`config.mk`:
```
export PLATFORM = ihp-sg13g2
export DESIGN_NAME = bus_access_ctrl
export DESIGN_NICKNAME = d
export VERILOG_FILES = /design/src/rtl/bus_map_pkg.sv /design/src/rtl/bus_addr_decode.sv /design/src/rtl/bus_access_ctrl.sv
export SDC_FILE = /design/constraint.sdc
export NUM_CORES = 1
export LEC_CHECK = 0
export BUFFER_PORTS_ARGS = -buffer_cell sg13g2_buf_2
export CORE_ASPECT_RATIO = 1.4
export CORE_MARGIN = 20
export CORE_UTILIZATION = 50
export CTS_CLUSTER_DIAMETER = 50
export DETAILED_ROUTE_END_ITERATION = 6
export PLACE_DENSITY = 0.87
export SKIP_LAST_GASP = 1
export SLEW_MARGIN = 10
export SYNTH_ARGS = -nofsm -noshare
export SYNTH_HDL_FRONTEND = slang
export SYNTH_HIERARCHICAL = 1
export SYNTH_SLANG_ARGS = --single-unit
```
`constraint.sdc`:
```
create_clock -name clk -period 2.2 [get_ports clk]
set_input_delay 0 -clock clk [delete_from_list [all_inputs] [get_ports clk]]
set_output_delay 0 -clock clk [all_outputs]
set_load 0.05 [all_outputs]
```
`src/rtl/bus_map_pkg.sv`:
```
// =============================================================================
// Module   : bus_map_pkg
// Address map, FSM state type and peripheral indices for the CPU data bus.
// Revision : 1.0
// =============================================================================
`default_nettype none

package bus_map_pkg;

  typedef enum logic [1:0] {
    S_IDLE      = 2'd0,
    S_RAM_ACC   = 2'd1,
    S_PERIF_ACC = 2'd2,
    S_RESP      = 2'd3
  } bus_state_e;

  // addr[REGION_BIT] splits RAM from peripherals; addr[SEL_MSB:SEL_LSB] picks the peripheral
  localparam int REGION_BIT = 8;
  localparam int SEL_LSB    = 2;
  localparam int SEL_MSB    = 4;
  localparam int SEL_W      = SEL_MSB - SEL_LSB + 1;

  localparam int PERIF_ADC      = 0;
  localparam int PERIF_TECLADO  = 1;
  localparam int PERIF_SIETESEG = 2;
  localparam int PERIF_LEDS     = 3;
  localparam int PERIF_SWITCHES = 4;
  localparam int PERIF_TIMER    = 5;
  localparam int PERIF_COUNT    = PERIF_TIMER + 1;

endpackage

`default_nettype wire

```
`src/rtl/bus_addr_decode.sv`:
```
// =============================================================================
// Module   : bus_addr_decode
// Combinational address decode: RAM/peripheral region, peripheral select, range.
// Revision : 1.0
// =============================================================================
`default_nettype none

module bus_addr_decode
  import bus_map_pkg::*;
#(
  parameter int N_PERIF = PERIF_COUNT
) (
  input  logic [31:0]      addr,
  output logic             is_ram,
  output logic             is_perif,
  output logic [SEL_W-1:0] sel,
  output logic             sel_valid
);

  logic w_unused_addr_bits;

  assign is_ram    = ~addr[REGION_BIT];
  assign is_perif  = addr[REGION_BIT];
  assign sel       = addr[SEL_MSB:SEL_LSB];
  assign sel_valid = is_perif && (int'(sel) < N_PERIF);

  // Everything outside the region bit and select field is ignored by the map
  assign w_unused_addr_bits = ^{addr[31:REGION_BIT+1], addr[REGION_BIT-1:SEL_MSB+1],
                                addr[SEL_LSB-1:0]};

endmodule

`default_nettype wire

```
`src/rtl/bus_access_ctrl.sv`:
```
// =============================================================================
// Module   : bus_access_ctrl
// Sequences each CPU load/store onto the shared RAM/peripheral data bus.
// Optional : BUS_TIMEOUT_EN bounds the wait on perif_ready to TIMEOUT_CYC cycles.
// Revision : 1.0
// =============================================================================
`default_nettype none

module bus_access_ctrl
  import bus_map_pkg::*;
#(
  parameter int DATA_W      = 32,
  parameter int N_PERIF     = PERIF_COUNT,
  parameter int TIMEOUT_CYC = 16
) (
  input  logic                      clk,
  input  logic                      rst,
  input  logic                      cpu_req,
  input  logic                      cpu_we,
  input  logic [31:0]               cpu_addr,
  input  logic [DATA_W-1:0]         cpu_wdata,
  output logic                      cpu_ack,
  output logic [DATA_W-1:0]         cpu_rdata,
  output logic                      cpu_err,
  output logic [31:0]               bus_addr,
  output logic [DATA_W-1:0]         bus_wdata,
  output logic                      ram_we,
  input  logic [DATA_W-1:0]         ram_rdata,
  output logic [N_PERIF-1:0]        perif_we,
  output logic [N_PERIF-1:0]        perif_re,
  input  logic [N_PERIF-1:0]        perif_ready,
  input  logic [N_PERIF*DATA_W-1:0] perif_rdata
);

  bus_state_e         r_state;
  bus_state_e         w_state_next;
  logic [31:0]        r_bus_addr;
  logic [DATA_W-1:0]  r_bus_wdata;
  logic               r_we;
  logic               r_err;
  logic [DATA_W-1:0]  r_rdata;

  logic               w_req_is_ram;
  logic               w_req_is_perif;
  logic [SEL_W-1:0]   w_req_sel_unused;
  logic               w_req_sel_valid;
  logic               w_req_unmapped;

  logic               w_bus_is_ram_unused;
  logic               w_bus_is_perif_unused;
  logic [SEL_W-1:0]   w_bus_sel;
  logic               w_bus_sel_valid_unused;

  logic [N_PERIF-1:0] w_sel_onehot;
  logic               w_ready_sel;
  logic [DATA_W-1:0]  w_perif_slice;
  logic               w_timeout;

  // Decode of the incoming request, used only while IDLE
  bus_addr_decode #(.N_PERIF(N_PERIF)) u_req_decode (
    .addr      (cpu_addr),
    .is_ram    (w_req_is_ram),
    .is_perif  (w_req_is_perif),
    .sel       (w_req_sel_unused),
    .sel_valid (w_req_sel_valid)
  );

  // Decode of the latched address drives the strobes and read-data mux
  bus_addr_decode #(.N_PERIF(N_PERIF)) u_bus_decode (
    .addr      (r_bus_addr),
    .is_ram    (w_bus_is_ram_unused),
    .is_perif  (w_bus_is_perif_unused),
    .sel       (w_bus_sel),
    .sel_valid (w_bus_sel_valid_unused)
  );

  assign w_req_unmapped = w_req_is_perif & ~w_req_sel_valid;

  for (genvar gi = 0; gi < N_PERIF; gi++) begin : g_sel_onehot
    assign w_sel_onehot[gi] = (w_bus_sel == SEL_W'(gi));
  end

  assign w_ready_sel = |(perif_ready & w_sel_onehot);

  always_comb begin
    w_perif_slice = '0;
    for (int i = 0; i < N_PERIF; i++) begin
      if (w_sel_onehot[i]) begin
        w_perif_slice = perif_rdata[i*DATA_W +: DATA_W];
      end
    end
  end

`ifdef BUS_TIMEOUT_EN
  logic [7:0] r_wait_cnt;

  // Counts PERIF_ACC cycles; zero whenever the FSM is elsewhere so each access starts fresh
  always_ff @(posedge clk) begin
    if (rst) begin
      r_wait_cnt <= 8'd0;
    end else if (r_state != S_PERIF_ACC) begin
      r_wait_cnt <= 8'd0;
    end else begin
      r_wait_cnt <= r_wait_cnt + 8'd1;
    end
  end

  // Ready arriving on the final wait cycle still completes normally
  assign w_timeout = (r_state == S_PERIF_ACC) && !w_ready_sel &&
                     (r_wait_cnt == 8'(TIMEOUT_CYC - 1));
`else
  localparam int c_unused_timeout_cyc = TIMEOUT_CYC;
  assign w_timeout = 1'b0;
`endif

  always_ff @(posedge clk) begin
    if (rst) begin
      r_state <= S_IDLE;
    end else begin
      r_state <= w_state_next;
    end
  end

  always_comb begin
    w_state_next = r_state;
    ram_we       = 1'b0;
    perif_we     = '0;
    perif_re     = '0;
    cpu_ack      = 1'b0;
    cpu_err      = 1'b0;
    case (r_state)
      S_IDLE: begin
        if (cpu_req) begin
          if (w_req_is_ram)        w_state_next = S_RAM_ACC;
          else if (w_req_unmapped) w_state_next = S_RESP;
          else                     w_state_next = S_PERIF_ACC;
        end
      end
      S_RAM_ACC: begin
        ram_we       = r_we;
        w_state_next = S_RESP;
      end
      S_PERIF_ACC: begin
        perif_we = r_we ? w_sel_onehot : '0;
        perif_re = r_we ? '0 : w_sel_onehot;
        if (w_ready_sel || w_timeout) begin
          w_state_next = S_RESP;
        end
      end
      S_RESP: begin
        cpu_ack      = 1'b1;
        cpu_err      = r_err;
        w_state_next = S_IDLE;
      end
      default: w_state_next = S_IDLE;
    endcase
  end

  always_ff @(posedge clk) begin
    if (rst) begin
      r_bus_addr  <= '0;
      r_bus_wdata <= '0;
      r_we        <= 1'b0;
      r_err       <= 1'b0;
      r_rdata     <= '0;
    end else begin
      case (r_state)
        S_IDLE: begin
          if (cpu_req) begin
            r_bus_addr  <= cpu_addr;
            r_bus_wdata <= cpu_wdata;
            r_we        <= cpu_we;
            r_err       <= w_req_unmapped;
            if (w_req_unmapped) begin
              r_rdata <= '0;
            end
          end
        end
        S_RAM_ACC: begin
          if (!r_we) begin
            r_rdata <= ram_rdata;
          end
        end
        S_PERIF_ACC: begin
          if (w_ready_sel) begin
            if (!r_we) begin
              r_rdata <= w_perif_slice;
            end
          end else if (w_timeout) begin
            r_err   <= 1'b1;
            r_rdata <= '0;
          end
        end
        default: ;
      endcase
    end
  end

  assign cpu_rdata = r_rdata;
  assign bus_addr  = r_bus_addr;
  assign bus_wdata = r_bus_wdata;

endmodule

`default_nettype wire

```
* After elaboration in Yosys (flattened, before gate mapping) *
Cells that the tools add are included.

storage, ports and cells
  input port bits = 298
  bits in latches = 0
  memories kept = 0
  bits in registers = 100
  word-level logic and storage cells = 55
  bits in writable memories = 0
  bits in read-only memories = 0
  output and inout port bits = 111

cells by class
  equal/unequal tests = 13
  divide/modulo/power cells = 0
  add/subtract/negate cells = 0
  reductions and logical operators = 8
  multipliers = 0
  $lt $le $gt $ge = 1
  mux-type cells = 24
  bitwise operators = 3
  shift operators = 0

operators with widths
  cell                number
  $mux 32             11
  $pmux 32 s3         1
  $mux 6              4
  $ne 2x2->1 const B  5
  $pmux 2 s4          1
  $and 6x6->6         1
  $eq 3x2->1 const B  2
  $eq 3x3->1 const B  2
  $mux 2              3
  $reduce_and 6->1    1
  $reduce_or 6->1     1
  $eq 2x2->1 const B  2
  $mux 1              4
  $reduce_and 2->1    2
  $eq 3x1->1 const B  1
  $logic_not 3->1     1
  $lt 3x3->1 const B  1
  $reduce_bool 3->1   1
  $eq 2x1->1 const B  1
  $logic_not 2->1     1
  $and 1x1->1         1
  $logic_and 1x1->1   1
  $not 1->1           1

* Longest topological paths before layout *
Gate-level depths: netlist of run 1.

  word-level depth = 10
  depth in mapped cells = 11
  mapped depth without buffers = 7

* Hierarchy *
Netlist of run 1, hierarchy kept.

by module, submodules not included
  module           cells an instance  times used  sequential area each (um^2)  area an instance (um^2)
  bus_access_ctrl  805                1           4898.9                       11892.6
  bus_addr_decode  6                  2           0.0                          54.4

* Worst setup path before layout of run 1 *
No wires, ideal clock.

  path type = reg-to-output
  start = register r_bus_addr[4] (netlist: bus_addr[4])
  end = output perif_re[0]
  path slack = 0.621 ns
  data required time = 2.200 ns
  arrival time = 1.579 ns
  path buffers = 5
  cell stages (with the launch flop) = 8
  cell sequence = dfrbpq_1 > buf_1 > buf_4 > buf_1 > buf_2 > buf_2 > or3_1 > nor3_1

on the way
  cells in the longest elaborated chain, start to end = 3

RTL lines
  element                 line                    text
  start, declared         bus_access_ctrl.sv:37   logic [31:0] r_bus_addr;
  start signal, assigned  bus_access_ctrl.sv:170  r_bus_addr <= cpu_addr;
  $logic_not 3->1         bus_access_ctrl.sv:80   assign w_sel_onehot[gi] = (w_bus_sel == SEL_W'(gi));
  $mux 6                  bus_access_ctrl.sv:145  perif_re = r_we ? '0 : w_sel_onehot;
  $mux 6                  bus_access_ctrl.sv:131  case (r_state)
  end, declared           bus_access_ctrl.sv:30   output logic [N_PERIF-1:0] perif_re,

No other way between the ends.

* Final worst setup path of run 1 *
  start = register r_bus_addr[4] (netlist: bus_addr[4])
  end = register r_rdata[24] (netlist: cpu_rdata[24])

on the way
  cells in the longest elaborated chain, start to end = 10
  elaborated cells on any way between the ends = 19
  classes of those cells = eq/ne (6); mux (9); bitwise (1); reduce/logical (3)

RTL lines
  element                line                    text
  $logic_not 3->1        bus_access_ctrl.sv:80
  $mux 32 (6 in series)  bus_access_ctrl.sv:88   if (w_sel_onehot[i]) begin
  $mux 32                bus_access_ctrl.sv:186  if (!r_we) begin
  $mux 32                bus_access_ctrl.sv:185  if (w_ready_sel) begin
  $pmux 32 s3            bus_access_ctrl.sv:167  case (r_state)
  end signal, assigned   bus_access_ctrl.sv:181  r_rdata <= ram_rdata;
  end signal, assigned   bus_access_ctrl.sv:187  r_rdata <= w_perif_slice;
  end, declared          bus_access_ctrl.sv:41   logic [DATA_W-1:0] r_rdata;

Several ways; a longest one is shown, not always the timed one. The select of a mux whose other input is x is not followed.
A chain may end at the register's enable or synchronous reset.

==> results of run 1 <==
## power by group through the flow
stage / sequential, mW / clock (mW) / combinational (mW)
after detailed placement: 2.83 / 0 / 1.53
after CTS: 2.81 / 1.68 / 1.64
after global placement: 2.83 / 0 / 1.51
after floorplan: 3.13 / 0 / 0.693
after global routing: 2.83 / 1.75 / 1.80
final: 2.82 / 1.69 / 1.70
## area by class of cell
cell class / count / area, sq um
Multi-Input combinational cell: 592 / 6080
Timing Repair Buffer: 604 / 5930
Sequential cell: 100 / 4900
Fill cell: 927 / 4490
Clock buffer: 17 / 749
Tie cell: 100 / 726
Inverter: 31 / 176
Clock inverter: 12 / 65.3
## sequential cells by signal, summed over array words and instances, names as in the netlist
name	cells
r_err	1
cpu_rdata	32
r_state	2
bus_wdata	32
r_we	1
bus_addr	32
## what timing repair did
item                                   CTS  global route
endpoints found under the hold margin   86             0
setup buffers                            0             0
resized for setup                        0             0
hold buffers                            88             0
## routing by layer
metal / wire length, um / track usage (%)
Metal5: 81 / 0.0846
Metal4: 4880 / 2.31
Metal3: 18900 / 21.8
Metal2: 24900 / 46.4
## stage by stage
stage                     power (mW)  std cells  hold WS [ps]  util [%]  instance area, sq um
final                           6.21       1456          12.1      80.6                 18600
after CTS                       6.14       1456         0.935      80.6                 18600
after global placement          4.33       1339           170      70.8                 16400
after floorplan                 3.82        910           106         -                 12700
after detailed placement        4.36       1339           174      70.8                 16400
after global routing            6.39       1456          4.94      80.6                 18600
## final timing paths
check / depth (start not counted) / startpoint / slack, ps / endpoint
setup / recovery: 9 / bus_addr[4]$_SDFFE_PP0P_ / 430 / cpu_rdata[24]$_SDFFE_PP0P_
hold / removal: 3 / ram_rdata[14] / 10 / cpu_rdata[14]$_SDFFE_PP0P_
setup reg to reg: 9 / bus_addr[4]$_SDFFE_PP0P_ / 430 / cpu_rdata[24]$_SDFFE_PP0P_
hold reg to reg: 2 / bus_wdata[18]$_SDFFE_PP0P_ / 300 / bus_wdata[18]$_SDFFE_PP0P_
## worst max-delay path: cells and delay by family (launching register included)
| family | cells | cell delay, ps |
|---|---|---|
| mux | 1 | 200 |
| simple gates | 1 | 40 |
| flops | 1 | 280 |
| compound gates | 3 | 310 |
| buf+inv | 4 | 810 |
==> metrics.txt, run 1 <==
clock transition at the registers of the reported paths 30 ps; LEAKAGE 440 nW; synthesized area 0.0119 sq mm; Max FO, Critical Path 8; core area 0.0231 sq mm; Chip Height 223 um; layout cell share with drive strength beyond 1 29.9%; Clock Power Share 27.2%; drt first-iter violations 837; CTS Sinks 100; failing checks fanout limit; Critical Path Source Type flop; worst min path class in -> reg; final worst slack 426 ps; RSZ-0062 raised after global routing no; crit path DAT 1930 ps; Initial Utilization 51.7%; num ports 409; Slew headroom 86.8%; endpoints failing setup 0; row count 47; post-synthesis cell count 811; die area 0.0380 sq mm; Peak VDD IR 0.00594 V; Slew @ Worst Pin 332 ps; antenna fix cells 0; sequential share of power 45.4%; Worst-Skew Late Latency 300 ps; placer congestion estimate 0.607; Tcrit/Tclk final 80.6%; CP endpoint kind flop; routed via count 9035; max frequency 564 MHz; Pint 4.49 mW; Tap Count 0; Power Dens Cells 333 mW/mm^2; Clock Skew 6.81 ps; DP HPWL 36600 um; DR pass1 iterations 5; max-fanout violation count 1; most used cell, CP buf_1; commonest non-fill, non-tap cell in the layout buf_2; GRT Residual Overflow 0; TritonCTS clock tree built; kind of critical path reg -> reg; H-tree Lvls 4; total CTS buffers 17; Hold Vio Cnt, Final 0; net load switching power 1.72 mW; Critical-path top delay cell dfrbpq_1; Antenna Violating Nets Remaining 0; setup TNS 0 ps; Root Driver buf_8; Area growth, synth to finish 55.8%; Critical Path RT 2360 ps; most frequent cells in the layout buf_2, nand2_1, a21oi_1; CP Cell Sequence buf_1 -> buf_1 -> buf_1 -> buf_1 -> mux2_1 -> nand2_1 -> a21oi_1 -> o21ai_1 -> a221oi_1; pre-CTS setup slack 475 ps; max incr delay on CP 280 ps; Die Wd 171 um; Switching Share 27.7%; drt total wl 48700 um; pin count of the biggest net entering global routing 17; first-pass GRT wire length 68500 um; Tmin final 1770 ps; Clock Path Buffers 2; Max Cap Viol 0; Yosys Warn Count 5; Final Max Tran Viols 0; fin nets 1744; vias in the first global route 8532; outcome complete, but fails checks; Comb pwr share 27.4%; Via density 6.21; Residual DRC 0; initial antenna violation count 0; PortBufs 408; Avg Synthesized Cell Area 14.7 sq um; drt wl/cell 33.5 um; GRT Total Usage 16.8%
Note: power is estimated with default switching activity, not from simulation.
==> run 2: changes to the inputs <==
Settings changed: CORE_UTILIZATION 50 to 47, PLACE_DENSITY 0.87 to 0.82.
Clock period 2.2 ns to 1.7 ns, I/O delays scaled along.
==> metrics.txt, run 2 (synthesis gave the netlist of run 1 again) <==
num ports 409 (unchanged); Via density 5.93 (-4.4%); max frequency 616 MHz; total CTS buffers 17 (unchanged); Switching Share 27.5% (-0.19 points); Clock Power Share 27.3% (about the same); drt wl/cell 31.9 um (-4.7%); Tmin final 1620 ps; setup TNS 0 ps (unchanged); Die Wd 175 um (+2.4%); core area 0.0249 sq mm (+7.7%); Slew @ Worst Pin 290 ps (-41.7 ps); finished layout cell area 0.0188 sq mm (+0.74%); Pint 5.83 mW (+30%); row count 49 (+4.3%); outcome complete, but fails checks; Critical Path Source Type flop; drt total wl 46900 um (-3.7%); Clock Skew 12.8 ps (+5.98 ps); CP bufs+invs 3 (-1); H-tree Lvls 4 (unchanged); Slew headroom 88.4% (+1.7 points); pre-CTS setup slack 165 ps (-311 ps); CTS Sinks 100 (unchanged); first-pass GRT wire length 67300 um (-1.8%); Residual DRC 0 (unchanged); Critical Path RT 1700 ps (-660 ps); drt first-iter violations 848 (+1.3%); max incr delay on CP 240 ps (-40 ps); Cells on Worst Hold Path 4 (+1); Max Cap Viol 0 (unchanged); CP Cell Sequence nor2b_2 -> buf_2 -> buf_1 -> nand2_1 -> nor3_1 -> buf_2; routed via count 8726 (-3.4%); LEAKAGE 537 nW (+22%); clock transition at the registers of the reported paths 30 ps (about the same); Max FO, Critical Path 8 (unchanged); placer congestion estimate 0.633 (+4.3%); placed inst area 0.0165 sq mm (+0.79%); GRT Residual Overflow 0 (unchanged); Worst-Skew Late Latency 300 ps (about the same); final worst slack 76.0 ps (-350 ps); fin util 75.3% (-5.2 points); CP endpoint kind output port; Antenna Violating Nets Remaining 0 (unchanged); Hold Vio Cnt, Final 0 (unchanged); Initial Utilization 48.0% (-3.7 points); GRT Total Usage 15.4% (-1.4 points); filler instances 1093 (+18%); crit-path leading delay family buffers and inverters; Tap Count 0 (unchanged); max-fanout violation count 1 (unchanged); most used cell, CP buf_2; layout cell share with drive strength beyond 1 30.4% (+0.51 points); endpoints failing setup 0 (unchanged); kind of critical path reg -> out; sequential share of power 45.3% (about the same); Layout Cells excl Fill 1471 (+1.0%); Area growth, synth to finish 57.0%; Chip Height 229 um (+2.6%); antenna fix cells 0 (unchanged); RSZ-0062 raised after global routing yes; DR pass1 iterations 5 (unchanged); Clock Path Buffers 2 (unchanged); PortBufs 408 (unchanged); vias in the first global route 8521 (-0.13%); Root Driver buf_8; Critical-path top delay cell dfrbpq_1; FF-to-FF path depth 8 (-1); DP HPWL 37100 um (+1.2%); fin nets 1759 (+0.86%); most frequent cells in the layout buf_2, nand2_1, buf_1; commonest non-fill, non-tap cell in the layout buf_2; TritonCTS clock tree built; net load switching power 2.21 mW (+29%); worst min path class in -> reg; Power Dens Cells 429 mW/mm^2 (+29%); placed instance count 1354 (+1.1%); Tcrit/Tclk final 95.5%; CP Depth 6 (-3); die area 0.0400 sq mm (+5.0%); Comb pwr share 27.4% (about the same); crit path DAT 1620 ps (-310 ps); failing checks fanout limit; Final Max Tran Viols 0 (unchanged); initial antenna violation count 0 (unchanged); Peak VDD IR 0.0195 V (+230%); pin count of the biggest net entering global routing 17 (unchanged)
[run 2: changes by cell type in the layout (fill, tap and decap cells not counted)]
cell     change
nor2b_2      +1
buf_4        +1
nor2b_1      -1
buf_2       +10
buf_1        +4
[run 2: worst paths after layout]
check                            startpoint                    endpoint  slack [ps]
hold / removal                ram_rdata[27]  cpu_rdata[27]$_SDFFE_PP0P_           5
setup reg to reg   bus_addr[4]$_SDFFE_PP0P_   cpu_rdata[5]$_SDFFE_PP0P_         130
setup / recovery   bus_addr[4]$_SDFFE_PP0P_                 perif_re[2]          80
hold reg to reg   bus_wdata[7]$_SDFFE_PP0P_   bus_wdata[7]$_SDFFE_PP0P_         300
[run 2: layer usage]
layer   track usage [%]  wire length, um
Metal5                0               35
Metal4             1.74             3430
Metal3             20.9            18400
Metal2             41.8            25000
[run 2: stage by stage]
stage                     power, mW  hold slack [ps]
after floorplan                4.95              106
after global placement         5.65              170
after detailed placement       5.68              175
after CTS                      7.99            0.209
after global routing           8.30             15.1
final                          8.04             5.44
[run 2: worst register-to-register path, stage by stage, from the launching register on]
cell	delay, ps
dfrbpq_1	270
buf_1	160
buf_1	130
buf_1	140
buf_1	190
mux2_1	210
a221oi_1	130
or3_1	140
a221oi_1	70
[run 2: cell type report]
type                    instances  area, sq um  share of cell area [%]
flip-flops and latches        100         4900                    26.1
inverters                      31          176                   0.938
tie cells                     100          726                    3.87
repair buffers                619         6060                    32.3
multi-input cells             592         6080                    32.4
clock buffers                  17          749                    4.00
clock inverters                12         65.3                   0.348
[run 2: repair_timing]
| action | in CTS | in global routing |
|---|---|---|
| resized for setup | 0 | 4 |
| endpoints found under the setup margin | 0 | 10 |
| endpoints found under the hold margin | 88 | 0 |
| hold buffers | 88 | 0 |
| setup buffers | 0 | 0 |
[run 2: power by group through the flow]
stage | clock network, mW | registers (mW) | logic, mW
2_1_floorplan | 0 | 4.05 | 0.897
3_3_place_gp | 0 | 3.65 | 1.99
3_5_place_dp | 0 | 3.66 | 2.02
4_1_cts | 2.20 | 3.63 | 2.16
5_1_grt | 2.30 | 3.66 | 2.35
6_report | 2.19 | 3.64 | 2.20
